==> config.mk <==
export PLATFORM = ihp-sg13g2
export DESIGN_NAME = fsm_input_conditioner_flat
export DESIGN_NICKNAME = d
export VERILOG_FILES = /design/src/rtl/fsm_io_pkg.sv /design/src/rtl/fsm_input_conditioner_if.sv /design/src/rtl/sync2.sv /design/src/rtl/fsm_input_conditioner.sv /design/src/flat_wrapper.sv
export SDC_FILE = /design/constraint.sdc
export NUM_CORES = 1
export LEC_CHECK = 0
export ABC_AREA = 1
export BUFFER_PORTS_ARGS = -buffer_cell sg13g2_buf_2
export CAP_MARGIN = 10
export CORE_MARGIN = 30
export CORE_UTILIZATION = 46
export CTS_BUF_LIST = sg13g2_buf_4 sg13g2_buf_8
export DETAILED_ROUTE_END_ITERATION = 10
export GPL_TIMING_DRIVEN = 0
export PLACE_DENSITY = 0.77
export SYNTH_ARGS = -nofsm -noshare
export SYNTH_HDL_FRONTEND = slang
export SYNTH_SLANG_ARGS = --single-unit
==> constraint.sdc <==
create_clock -name clk -period 1.15 [get_ports clk]
set_input_delay 0.345 -clock clk [delete_from_list [all_inputs] [get_ports clk]]
set_output_delay 0.345 -clock clk [all_outputs]
set_load 0.02 [all_outputs]
==> src/rtl/fsm_io_pkg.sv <==
// Shared types and default timing constants for the input conditioner.
package fsm_io_pkg;

    localparam int unsigned DEBOUNCE_CYCLES_DEFAULT = 4;
    localparam int unsigned AUTO_PERIOD_DEFAULT     = 8;

    typedef enum logic [1:0] {
        BTN_IDLE         = 2'd0,
        BTN_PRESS_WAIT   = 2'd1,
        BTN_HELD         = 2'd2,
        BTN_RELEASE_WAIT = 2'd3
    } btn_state_e;

endpackage

==> src/rtl/fsm_input_conditioner_if.sv <==
// Raw inputs in, conditioned strobes and debug state out.
interface fsm_input_conditioner_if;
    import fsm_io_pkg::*;

    logic [1:0] sw_raw;
    logic       step_btn;
    logic       auto_en;
    logic [1:0] sw_out;
    logic       step_pulse;
    logic [7:0] step_count;
    btn_state_e btn_state;

    modport master (
        output sw_raw, step_btn, auto_en,
        input  sw_out, step_pulse, step_count, btn_state
    );

    modport slave (
        input  sw_raw, step_btn, auto_en,
        output sw_out, step_pulse, step_count, btn_state
    );

endinterface

==> src/rtl/sync2.sv <==
// Two-flop synchronizer for asynchronous inputs; cleared by the synchronous reset.
module sync2 #(
    parameter int unsigned WIDTH = 1
) (
    input  logic             clk,
    input  logic             reset,
    input  logic [WIDTH-1:0] d_i,
    output logic [WIDTH-1:0] q_o
);

    logic [WIDTH-1:0] meta_q;
    logic [WIDTH-1:0] sync_q;

    always_ff @(posedge clk) begin
        if (reset) begin
            meta_q <= '0;
            sync_q <= '0;
        end else begin
            meta_q <= d_i;
            sync_q <= meta_q;
        end
    end

    assign q_o = sync_q;

endmodule

==> src/rtl/fsm_input_conditioner.sv <==
// Debounces switches and a step button, merges manual and periodic step requests
// into a single-cycle strobe, and counts the strobes.
module fsm_input_conditioner
    import fsm_io_pkg::*;
#(
    parameter int unsigned DEBOUNCE_CYCLES = DEBOUNCE_CYCLES_DEFAULT,
    parameter int unsigned AUTO_PERIOD     = AUTO_PERIOD_DEFAULT
) (
    input  logic                    clk,
    input  logic                    reset,
    fsm_input_conditioner_if.slave  bus
);

    localparam logic [7:0] DEB_LAST  = 8'(DEBOUNCE_CYCLES - 1);
    localparam logic [7:0] AUTO_LAST = 8'(AUTO_PERIOD - 1);

    logic [1:0] sw_sync;
    logic       btn_sync;

    sync2 #(.WIDTH(2)) u_sync_sw (
        .clk   (clk),
        .reset (reset),
        .d_i   (bus.sw_raw),
        .q_o   (sw_sync)
    );

    sync2 #(.WIDTH(1)) u_sync_btn (
        .clk   (clk),
        .reset (reset),
        .d_i   (bus.step_btn),
        .q_o   (btn_sync)
    );

    logic [1:0] sw_cand_q, sw_cand_d;
    logic [1:0] sw_q, sw_d;
    logic [7:0] sw_cnt_q, sw_cnt_d;

    // The candidate always holds last cycle's synced value, so a mismatch is a change.
    always_comb begin
        sw_cand_d = sw_cand_q;
        sw_cnt_d  = sw_cnt_q;
        sw_d      = sw_q;
        if (sw_sync != sw_cand_q) begin
            sw_cand_d = sw_sync;
            sw_cnt_d  = '0;
        end else if (sw_cand_q != sw_q) begin
            if (sw_cnt_q == DEB_LAST) begin
                sw_d     = sw_cand_q;
                sw_cnt_d = '0;
            end else begin
                sw_cnt_d = sw_cnt_q + 8'd1;
            end
        end
    end

    btn_state_e state_q, state_d;
    logic [7:0] btn_cnt_q, btn_cnt_d;
    logic       manual_req;

    always_ff @(posedge clk) begin
        if (reset) begin
            state_q   <= BTN_IDLE;
            btn_cnt_q <= '0;
        end else begin
            state_q   <= state_d;
            btn_cnt_q <= btn_cnt_d;
        end
    end

    always_comb begin
        state_d   = state_q;
        btn_cnt_d = btn_cnt_q;
        unique case (state_q)
            BTN_IDLE: begin
                if (btn_sync) begin
                    state_d   = BTN_PRESS_WAIT;
                    btn_cnt_d = '0;
                end
            end
            BTN_PRESS_WAIT: begin
                if (!btn_sync)                    state_d   = BTN_IDLE;
                else if (btn_cnt_q == DEB_LAST)   state_d   = BTN_HELD;
                else                              btn_cnt_d = btn_cnt_q + 8'd1;
            end
            BTN_HELD: begin
                if (!btn_sync) begin
                    state_d   = BTN_RELEASE_WAIT;
                    btn_cnt_d = '0;
                end
            end
            BTN_RELEASE_WAIT: begin
                if (btn_sync)                     state_d   = BTN_HELD;
                else if (btn_cnt_q == DEB_LAST)   state_d   = BTN_IDLE;
                else                              btn_cnt_d = btn_cnt_q + 8'd1;
            end
            default: state_d = BTN_IDLE;
        endcase
    end

    always_comb begin
        manual_req = (state_q == BTN_PRESS_WAIT) && btn_sync && (btn_cnt_q == DEB_LAST);
    end

    logic [7:0] auto_cnt_q, auto_cnt_d;
    logic       auto_req;

    always_comb begin
        auto_req   = bus.auto_en && (auto_cnt_q == AUTO_LAST);
        auto_cnt_d = auto_cnt_q + 8'd1;
        if (!bus.auto_en || auto_req) auto_cnt_d = '0;
    end

    logic       pulse_q, pulse_d;
    logic [7:0] count_q, count_d;

    // A request landing right after a pulse is dropped, never deferred.
    always_comb begin
        pulse_d = (manual_req || auto_req) && !pulse_q;
        count_d = pulse_d ? count_q + 8'd1 : count_q;
    end

    always_ff @(posedge clk) begin
        if (reset) begin
            sw_cand_q  <= '0;
            sw_cnt_q   <= '0;
            sw_q       <= '0;
            auto_cnt_q <= '0;
            pulse_q    <= 1'b0;
            count_q    <= '0;
        end else begin
            sw_cand_q  <= sw_cand_d;
            sw_cnt_q   <= sw_cnt_d;
            sw_q       <= sw_d;
            auto_cnt_q <= auto_cnt_d;
            pulse_q    <= pulse_d;
            count_q    <= count_d;
        end
    end

    assign bus.sw_out     = sw_q;
    assign bus.step_pulse = pulse_q;
    assign bus.step_count = count_q;
    assign bus.btn_state  = state_q;

endmodule

==> src/flat_wrapper.sv <==
// flat-port wrapper written by rule: the top's interface ports become plain ports
module fsm_input_conditioner_flat import fsm_io_pkg::*;
#(
    parameter int unsigned DEBOUNCE_CYCLES = DEBOUNCE_CYCLES_DEFAULT,
    parameter int unsigned AUTO_PERIOD     = AUTO_PERIOD_DEFAULT
)
  (clk, reset, bus_sw_raw, bus_step_btn, bus_auto_en, bus_sw_out, bus_step_pulse, bus_step_count, bus_btn_state);
  fsm_input_conditioner_if bus_i ();
  input  logic clk;
  input  logic reset;
  input wire logic [$bits(bus_i.sw_raw)-1:0] bus_sw_raw;
  input wire logic [$bits(bus_i.step_btn)-1:0] bus_step_btn;
  input wire logic [$bits(bus_i.auto_en)-1:0] bus_auto_en;
  output wire logic [$bits(bus_i.sw_out)-1:0] bus_sw_out;
  output wire logic [$bits(bus_i.step_pulse)-1:0] bus_step_pulse;
  output wire logic [$bits(bus_i.step_count)-1:0] bus_step_count;
  output wire logic [$bits(bus_i.btn_state)-1:0] bus_btn_state;
  assign bus_i.sw_raw = bus_sw_raw;
  assign bus_i.step_btn = bus_step_btn;
  assign bus_i.auto_en = bus_auto_en;
  assign bus_sw_out = bus_i.sw_out;
  assign bus_step_pulse = bus_i.step_pulse;
  assign bus_step_count = bus_i.step_count;
  assign bus_btn_state = bus_i.btn_state;
  fsm_input_conditioner #(.DEBOUNCE_CYCLES(DEBOUNCE_CYCLES), .AUTO_PERIOD(AUTO_PERIOD)) u_core (.clk(clk), .reset(reset), .bus(bus_i));
endmodule
==> results of run 1 <==
## state kept, by name, indices dropped and copies added (netlist names)
signal                    flops
u_core.bus.btn_state          2
u_core.sw_cand_q              2
u_core.u_sync_sw.meta_q       2
u_core.bus.sw_out             2
u_core.sw_cnt_q               8
u_core.u_sync_sw.q_o          2
u_core.btn_cnt_q              8
u_core.bus.step_count         8
u_core.u_sync_btn.meta_q      1
u_core.auto_cnt_q             8
u_core.u_sync_btn.q_o         1
u_core.bus.step_pulse         1
## per-layer routing
| layer | GRT usage (%) | vias to the layer above | share of wire [%] |
|---|---|---|---|
| Metal1 | - | 994 | - |
| Metal4 | 0.0381 | 4 | 4.3 |
| Metal3 | 5.73 | 48 | 41 |
| Metal5 | 0 | - | 0.53 |
| Metal2 | 9.51 | 747 | 54 |
## area by class of cell
class,count,share of cell area [%]
Inverter,32,3.84
Sequential cell,45,46.3
Buffer,4,0.609
Timing Repair Buffer,28,5.40
Tie cell,45,6.85
Clock inverter,3,0.342
Multi-Input combinational cell,177,33.9
Clock buffer,9,2.74
## cell usage after synthesis
cell type   n
and3_1      2
nor4_2      1
nand3b_1    1
nor3_2      4
nand2_2     3
a21oi_2     1
nor2_2      1
a22oi_1     2
a21oi_1    21
dfrbpq_1   45
nand4_1     2
inv_2       4
nor2_1     30
nor3_1     22
o21ai_1     5
nor2b_1    12
xnor2_1     9
nand2_1    46
nor4_1      1
nand2b_1    2
nand3_1    11
tiehi       1
inv_1      28
buf_1       4
xor2_1      1
## power by group
part	switching, mW	internal [mW]
Clock	0.331	0.295
Combinational	0.0544	0.0255
Sequential	0.00686	2.13
Total	0.392	2.45
## worst max path at each step
stage	from	endpoint	cells after the start
after floorplan	bus_auto_en	u_core.bus.step_count[0]	6
after global placement	reset	u_core.sw_cnt_q[1]	4
after detailed placement	bus_auto_en	u_core.bus.step_count[1]	8
after CTS	u_core.bus.btn_state[0]	u_core.bus.step_count[1]	7
after global routing	u_core.btn_cnt_q[6]	u_core.bus.step_count[1]	8
final	u_core.bus.step_count[1]	u_core.bus.step_count[6]	6
## metrics by stage
stage	hold WS [ps]	area [um2]	TNS [ps]
global placement	247	4490	-681
CTS	257	4720	0
detailed placement	250	4520	-2440
floorplan	246	4340	0
global route	236	4770	-17.7
finish	261	4770	0
## cells by family after synthesis
family	after synthesis	synth area share, %
simple gates	138	29.3
flops	45	54.9
buf+inv	36	5.24
compound gates	29	6.77
xor+xnor	10	3.61
other cells	1	0.181
## what timing repair did
action	4_1_cts	5_1_grt
gates resized for setup	4	8
endpoints found under the hold margin	0	0
pin swaps	3	4
setup buffers	4	3
endpoints found under the setup margin	10	12
## worst max-delay path: cells and delay by family, from the launching register on
family / cells / cell delay (ps)
xor gates and xnor gates: 1 / 90
and+or+nand+nor: 4 / 560
DFF: 1 / 240
AOI/OAI and AO/OA: 1 / 60
==> out/qor.csv, run 1 <==
stage,metric,value,unit
worst_hold_path,Hold EP,u_core.u_sync_sw.q_o[0],
clocking,Clock Latency Late Sink,220,ps
finish,share of layout cells above drive strength 1,14.9,%
setup_path,startpoint types,register,
yosys,Post-Syn Area,0.00402,mm2
worst_hold_path,Hold Path Stages,1,
clocking,Hold Buf Count CTS,0,
die,# Taps,0,
setup_path,crit-path cells,nand3_1 -> nor3_2 -> nand2_1 -> xnor2_1 -> nand2_1 -> a21oi_1,
clocking,Max clock buf depth,2,
routing,wire per inst,18.1,um
timing,Final period util,92.4,%
run,Max-cap violations,0,
timing,min Tclk post-route,1060,ps
clocking,CTS H-Tree Depth,3,
timing,final setup violation count,0,
yosys,share of the synthesized area in the top cell type,54.9,%
setup_path,critical path type,register to register,
routing,First-pass DRT Iterations,4,
die,core area,0.00845,mm2
timing,Worst Tran Pin Value,245,ps
routing,routed wire length,6210,um
place,gpl congestion,0.487,
routing,drt initial violations,82,
die,Initial Utilization,47.6,%
routing,drt drc,0,
worst_hold_path,Min-Delay Path Class,register to register,
yosys,Area contributors post-synth,"dfrbpq_1, nand2_1, nor2_1, nor3_1, a21oi_1",
clocking,CTS Buf Count,9,
yosys,syn_area_per_cell,15.5,um2
yosys,top cell type by total area after synthesis,dfrbpq_1,
finish,Reg area,0.00221,mm2
yosys,sequential fraction of the synthesis area,54.9,%
finish,"Core Util, Final",56.5,%
timing,number of max-fanout violations in the final report,0,
yosys,Yosys Warn Count,1,
clocking,clock tree from TritonCTS,built,
place,pre-CTS setup slack,-159,ps
global_route,initial antenna violation count,0,
global_route,first-pass GRT wire length,10100,um
die,die width,153,um
die,IO Pins,19,
timing,fin worst setup slack,87.9,ps
die,Die Height,153,um
power_and_ir_drop,Pleak,248,nW
clocking,Clock Root Buffer,buf_4,
timing,Fmax,0.942,GHz
finish,final std cells w/o fill,343,
clocking,Clock transition at path regs,50,ps
timing,"Slew Viols, Final",0,
setup_path,reg2reg path depth,6,
routing,Vias,1793,
setup_path,Worst R2R End,u_core.bus.step_count[6],
finish,nets,348,
worst_hold_path,Hold Crit Start,u_core.u_sync_sw.meta_q[0],
power_and_ir_drop,pwr/cell area,596,mW/mm2
finish,P&R area growth vs syn,18.7,%
routing,Metal3 routed WL,2560,um
setup_path,Reg-to-Reg Start,u_core.bus.step_count[1],
routing,WL Metal2,3350,um
setup_path,most frequent CP cell,nand2_1,
setup_path,worst-path fanout max,5,
die,full die area,0.0236,mm2
place,input/output buffers,17,
clocking,Clock Sinks,45,
finish,"most common cell after layout, fill and taps aside",tiehi,
power_and_ir_drop,overall power,2.84,mW
timing,Slew headroom,90.2,%
timing,"Hold Vio Cnt, Final",0,
place,Placed Instances,324,
die,row count,24,
setup_path,reg-to-reg setup timing slack,90,ps
global_route,gr usage total,3.71,%
timing,Clock Skew,4.08,ps
finish,multi-input logic area,0.00162,mm2
setup_path,Critical Path Sink Type,register,
routing,ANT nets after route,0,
setup_path,crit path DAT,1160,ps
outcome,outcome,"complete, no violations",
timing,RSZ-0062 raised after global routing,true,
power_and_ir_drop,Peak VDD IR,6.99,mV
finish,antenna diode count,0,
global_route,largest net degree at the start of global routing,9,
finish,"commonest cells after routing, fill and taps aside","tiehi, nand2_1, dfrbpq_1",
setup_path,CP max-delay cell,dfrbpq_1,
routing,Vias/cell,5.23,
global_route,vias in the first global route,1762,
routing,Routed Metal4 length,265,um
setup_path,CP required,1250,ps
yosys,Post-Synthesis Cells,259,
setup_path,"slowest stage delay, CP",240,ps
finish,layout filler cell count,464,
place,post-DP HPWL,4670,um
yosys,synth unique cells,25,
yosys,Yosys reg bits,45,
global_route,GRT overflow,0,
Note: power is estimated with default switching activity, not from simulation.
==> run 2: changes to the inputs <==
--- a/config.mk
+++ b/config.mk
@@ -8,12 +8,12 @@
 export ABC_AREA = 1
 export BUFFER_PORTS_ARGS = -buffer_cell sg13g2_buf_2
 export CAP_MARGIN = 10
-export CORE_MARGIN = 30
 export CORE_UTILIZATION = 46
 export CTS_BUF_LIST = sg13g2_buf_4 sg13g2_buf_8
 export DETAILED_ROUTE_END_ITERATION = 10
 export GPL_TIMING_DRIVEN = 0
-export PLACE_DENSITY = 0.77
+export HOLD_SLACK_MARGIN = 0.06
+export PLACE_DENSITY = 0.64
 export SYNTH_ARGS = -nofsm -noshare
 export SYNTH_HDL_FRONTEND = slang
 export SYNTH_SLANG_ARGS = --single-unit
==> out/qor.csv, run 2 (synthesis results as in run 1) <==
stage,metric,value,unit
global_route,GRT busiest layer,Metal2,
setup_path,startpoint types,input port,
global_route,first-pass GRT wire length,9420,um
clocking,Max clock buf depth,2,
clocking,Clock Root Buffer,buf_4,
setup_path,crit path DAT,1140,ps
worst_hold_path,Hold Path Stages,1,
power_and_ir_drop,Peak VDD IR,14.7,mV
die,row count,24,
die,die width,128,um
power_and_ir_drop,Cell Int Power,2.45,mW
finish,"Core Util, Final",56.7,%
setup_path,worst-path fanout max,8,
global_route,grt Metal4 use,0,%
timing,final setup violation count,0,
power_and_ir_drop,P_sw,398,uW
power_and_ir_drop,overall power,2.85,mW
power_and_ir_drop,Flop pwr share,75.0,%
finish,nets,351,
power_and_ir_drop,pwr/cell area,595,mW/mm2
routing,Vias,1731,
finish,antenna diode count,0,
setup_path,reg2reg path depth,9,
routing,First-pass DRT Iterations,4,
finish,P&R area growth vs syn,19.2,%
power_and_ir_drop,Sw Share,14.0,%
setup_path,Critical Path Sink Type,register,
global_route,Metal3 usage in global routing,8.61,%
timing,number of max-fanout violations in the final report,0,
timing,min Tclk post-route,1050,ps
clocking,Hold Buf Count CTS,0,
timing,Slew headroom,90.1,%
global_route,gr usage total,5.29,%
routing,drt initial violations,76,
die,core area,0.00845,mm2
clocking,CTS H-Tree Depth,3,
run,Max-cap violations,0,
setup_path,Worst R2R End,u_core.btn_cnt_q[7],
timing,Clock Skew,2.68,ps
routing,wire per inst,16.9,um
die,IO Pins,19,
die,full die area,0.0165,mm2
power_and_ir_drop,Pleak,239,nW
clocking,CTS Buf Count,9,
timing,Worst Tran Pin Value,249,ps
finish,"commonest cells after routing, fill and taps aside","tiehi, nand2_1, dfrbpq_1",
place,post-DP HPWL,4280,um
global_route,GR Metal2 Demand/Resource,13.1,%
finish,"most common cell after layout, fill and taps aside",tiehi,
die,Initial Utilization,47.6,%
routing,routed wire length,5860,um
die,# Taps,0,
place,input/output buffers,17,
timing,"Hold Vio Cnt, Final",0,
routing,Vias/cell,5.00,
setup_path,Reg-to-Reg Start,u_core.btn_cnt_q[2],
outcome,outcome,"complete, no violations",
clocking,clock tree from TritonCTS,built,
power_and_ir_drop,proportion of power drawn by combinational gates,2.8,%
setup_path,critical path type,input port to register,
timing,"Slew Viols, Final",0,
worst_hold_path,Hold Crit Start,u_core.u_sync_sw.meta_q[1],
die,Die Height,128,um
global_route,vias in the first global route,1735,
worst_hold_path,Hold EP,u_core.u_sync_sw.q_o[1],
clocking,Clock Sinks,45,
power_and_ir_drop,Clock power frac,22.2,%
setup_path,CP required,1240,ps
global_route,initial antenna violation count,0,
worst_hold_path,Min-Delay Path Class,register to register,
routing,ANT nets after route,0,
global_route,GRT overflow,0,
timing,Final period util,90.9,%
clocking,Clock Latency Late Sink,220,ps
setup_path,reg-to-reg setup timing slack,110,ps
place,gpl congestion,0.478,
routing,drt drc,0,
timing,Fmax,0.956,GHz
clocking,Clock transition at path regs,40,ps
global_route,largest net degree at the start of global routing,9,
finish,share of layout cells above drive strength 1,15.3,%
-- run 2: stage by stage --
stage	std cells	setup slack [ps]	TNS (ps)	hold WS [ps]	area (um2)
2_1_floorplan	303	133	0	246	4340
3_3_place_gp	320	-81.9	-1040	248	4490
3_5_place_dp	324	-168	-2810	249	4520
4_1_cts	337	23.1	0	254	4680
5_1_grt	346	-5.67	-9.27	231	4790
6_report	346	104	0	260	4790
-- run 2: worst max-delay path by stage --
stage / endpoint / slack [ps] / cells past startpoint / from
floorplan: u_core.bus.step_count[0] / 130 / 6 / bus_auto_en
global placement: u_core.sw_cnt_q[0] / -80 / 4 / reset
detailed placement: u_core.bus.step_count[7] / -170 / 8 / bus_auto_en
CTS: u_core.bus.step_count[7] / 20 / 7 / u_core.btn_cnt_q[0]
global route: u_core.bus.step_count[7] / -6 / 6 / u_core.btn_cnt_q[7]
finish: u_core.auto_cnt_q[6] / 100 / 6 / reset
-- run 2: area by class of cell --
class                           instances  area, um2
Buffer                                  4       29.0
Multi-Input combinational cell        177       1620
Sequential cell                        45       2210
Inverter                               32        185
Fill cell                             490       3660
Timing Repair Buffer                   31        274
Clock inverter                          3       16.3
Clock buffer                            9        131
Tie cell                               45        327
-- run 2: power groups by stage --
stage / logic [mW] / registers (mW) / clock network [mW]
after floorplan: 0.0567 / 2.16 / 0
after global placement: 0.0750 / 2.16 / 0
after detailed placement: 0.0781 / 2.16 / 0
after CTS: 0.0784 / 2.13 / 0.667
after global routing: 0.0936 / 2.13 / 0.725
final: 0.0812 / 2.14 / 0.632
-- run 2: what timing repair did --
action,CTS,global route
gates resized for setup,3,12
setup endpoints to repair,8,18
pin swaps,2,6
setup buffers,1,9
-- run 2: metal layers --
metal   vias to the layer above  routed length [um]
Metal4                        2                  41
Metal2                      727                3260
Metal5                        -                  23
Metal1                      997                   -
Metal3                        5                2540
-- run 2: worst max-delay path, cell delays in order --
cell,delay [ps]
buf_1,100
inv_1,80
buf_1,210
nand3_1,120
buf_1,150
nor3_1,130
==> run 3: changes to the inputs <==
--- a/config.mk
+++ b/config.mk
@@ -13,7 +13,7 @@
 export DETAILED_ROUTE_END_ITERATION = 10
 export GPL_TIMING_DRIVEN = 0
 export HOLD_SLACK_MARGIN = 0.06
-export PLACE_DENSITY = 0.64
+export PLACE_DENSITY = 0.66
 export SYNTH_ARGS = -nofsm -noshare
 export SYNTH_HDL_FRONTEND = slang
 export SYNTH_SLANG_ARGS = --single-unit
==> constraint.sdc (replaced) <==
create_clock -name clk -period 0.9 [get_ports clk]
set_input_delay 0.27 -clock clk [delete_from_list [all_inputs] [get_ports clk]]
set_output_delay 0.27 -clock clk [all_outputs]
set_load 0.02 [all_outputs]
==> out/qor.csv, run 3 (synthesis results as in run 1) <==
stage,metric,value,unit
outcome,failing checks,negative setup slack,
timing,fin worst setup slack,-151,ps
power_and_ir_drop,Pleak,204,nW
routing,ANT nets after route,0,
setup_path,"CP delay by family, top",simple AND/OR/NAND/NOR gates,
setup_path,"slowest stage delay, CP",200,ps
setup_path,Reg-to-Reg Start,u_core.btn_cnt_q[1],
setup_path,Crit path depth,7,
place,post-DP HPWL,4420,um
setup_path,reg-to-reg setup timing slack,-150,ps
finish,design area,0.00571,mm2
finish,Reg area,0.00225,mm2
place,input/output buffers,17,
clocking,Clock Root Buffer,buf_4,
global_route,initial antenna violation count,0,
setup_path,CP max-delay cell,dfrbpq_2,
setup_path,crit path to,u_core.bus.step_count[0],
global_route,GRT overflow,0,
timing,Slew headroom,91.8,%
setup_path,Worst R2R End,u_core.bus.step_count[0],
setup_path,crit-path cells,nand2_2 -> nor3_2 -> nand3_1 -> a21oi_2 -> buf_8 -> nand2b_1 -> a21oi_1,
setup_path,Buf/Inv on CP,1,
finish,nets,412,
setup_path,startpoint types,register,
setup_path,Worst Setup SP,u_core.btn_cnt_q[1],
die,full die area,0.0165,mm2
routing,Routed Metal4 length,222,um
timing,number of max-fanout violations in the final report,0,
timing,min Tclk post-route,1050,ps
finish,layout filler cell count,413,
timing,"Slew Viols, Final",0,
clocking,Hold Buf Count CTS,0,
timing,Worst Tran Pin Value,204,ps
place,DP Area,0.00455,mm2
setup_path,Critical Path Sink Type,register,
finish,"Core Util, Final",67.6,%
global_route,largest net degree at the start of global routing,9,
timing,Clock Skew,4.76,ps
routing,Vias,2100,
setup_path,worst-path fanout max,8,
clocking,Max clock buf depth,2,
die,row count,24,
setup_path,crit path DAT,1150,ps
setup_path,CP required,1000,ps
place,gpl congestion,0.460,
outcome,outcome,finished with violations,
clocking,CTS Buf Count,9,
routing,WL Metal2,4450,um
global_route,gr usage total,6.43,%
timing,"Hold Vio Cnt, Final",0,
power_and_ir_drop,Peak VDD IR,6.47,mV
timing,RSZ-0062 raised after global routing,true,
routing,routed wire length,7590,um
routing,drt drc,0,
worst_hold_path,Min-Delay Path Class,input port to register,
timing,Final period util,117,%
setup_path,reg2reg path depth,7,
finish,antenna diode count,0,
finish,multi-input logic area,0.00188,mm2
power_and_ir_drop,pwr/cell area,654,mW/mm2
run,Max-cap violations,0,
die,Initial Utilization,47.6,%
routing,wire per inst,18.5,um
die,Die Height,128,um
routing,Metal3 routed WL,2910,um
finish,"commonest cells after routing, fill and taps aside","buf_1, tiehi, nand2_1",
die,core area,0.00845,mm2
routing,First-pass DRT Iterations,4,
clocking,CTS H-Tree Depth,3,
die,die width,128,um
clocking,clock tree from TritonCTS,built,
routing,Vias/cell,5.11,
routing,drt initial violations,128,
timing,Setup TNS,-2460,ps
finish,"most common cell after layout, fill and taps aside",buf_1,
setup_path,critical path type,register to register,
clocking,Clock Sinks,45,
timing,final setup violation count,30,
global_route,vias in the first global route,2045,
die,# Taps,0,
global_route,first-pass GRT wire length,11900,um
finish,P&R area growth vs syn,42.0,%
clocking,Clock Latency Late Sink,230,ps
finish,share of layout cells above drive strength 1,37.5,%
die,IO Pins,19,
timing,Fmax,0.952,GHz
clocking,Clock transition at path regs,50,ps
[run 3: power breakdown]
group | switching [mW] | total, mW | internal [mW]
Clock | 0.454 | 0.846 | 0.391
Sequential | 0.00823 | 2.74 | 2.73
Combinational | 0.0937 | 0.151 | 0.0575
Total | 0.556 | 3.73 | 3.18
[run 3: through the flow]
step	setup slack [ps]	total power, mW	instances	hold WS (ps)
floorplan	-37.5	2.84	303	246
global placement	-255	2.86	320	248
detailed placement	-343	2.87	324	249
CTS	-163	3.74	389	179
global route	-264	3.85	411	171
finish	-151	3.73	411	187
[run 3: how the worst min path moves through the flow]
| stage | startpoint | end | cells after the start |
|---|---|---|---|
| after global placement | u_core.u_sync_sw.meta_q[0] | u_core.u_sync_sw.q_o[0] | 1 |
| final | bus_sw_raw[1] | u_core.u_sync_sw.meta_q[1] | 2 |
| after floorplan | u_core.auto_cnt_q[0] | u_core.auto_cnt_q[0] | 1 |
| after detailed placement | u_core.u_sync_btn.meta_q | u_core.u_sync_btn.q_o | 1 |
| after global routing | bus_sw_raw[1] | u_core.u_sync_sw.meta_q[1] | 2 |
| after CTS | bus_sw_raw[1] | u_core.u_sync_sw.meta_q[1] | 2 |
[run 3: cell type report]
class	count	area share, %
Inverter	32	3.81
Multi-Input combinational cell	177	33.0
Timing Repair Buffer	93	14.7
Sequential cell	45	39.5
Clock inverter	7	0.668
Tie cell	45	5.72
Clock buffer	9	2.29
Buffer	3	0.381
[run 3: worst reg2reg max path: cells and delay by family, from the launching register on]
kind | cells | stage delay [ps]
AND/OR/NAND/NOR | 4 | 420
flip-flops | 1 | 200
AO/OA/AOI/OAI | 2 | 200
buffers and inverters | 1 | 110
[run 3: routing by layer]
metal	up-vias	global-route usage (%)	share of wire, %
Metal5	-	0	0
Metal4	0	0	2.9
Metal3	50	9.14	38
Metal2	923	17.6	59
Metal1	1127	-	-
[run 3: what timing repair did]
action	in CTS	in global routing
resized for setup	54	61
setup buffers	53	29
endpoints found under the setup margin	35	41
pin swaps	34	36
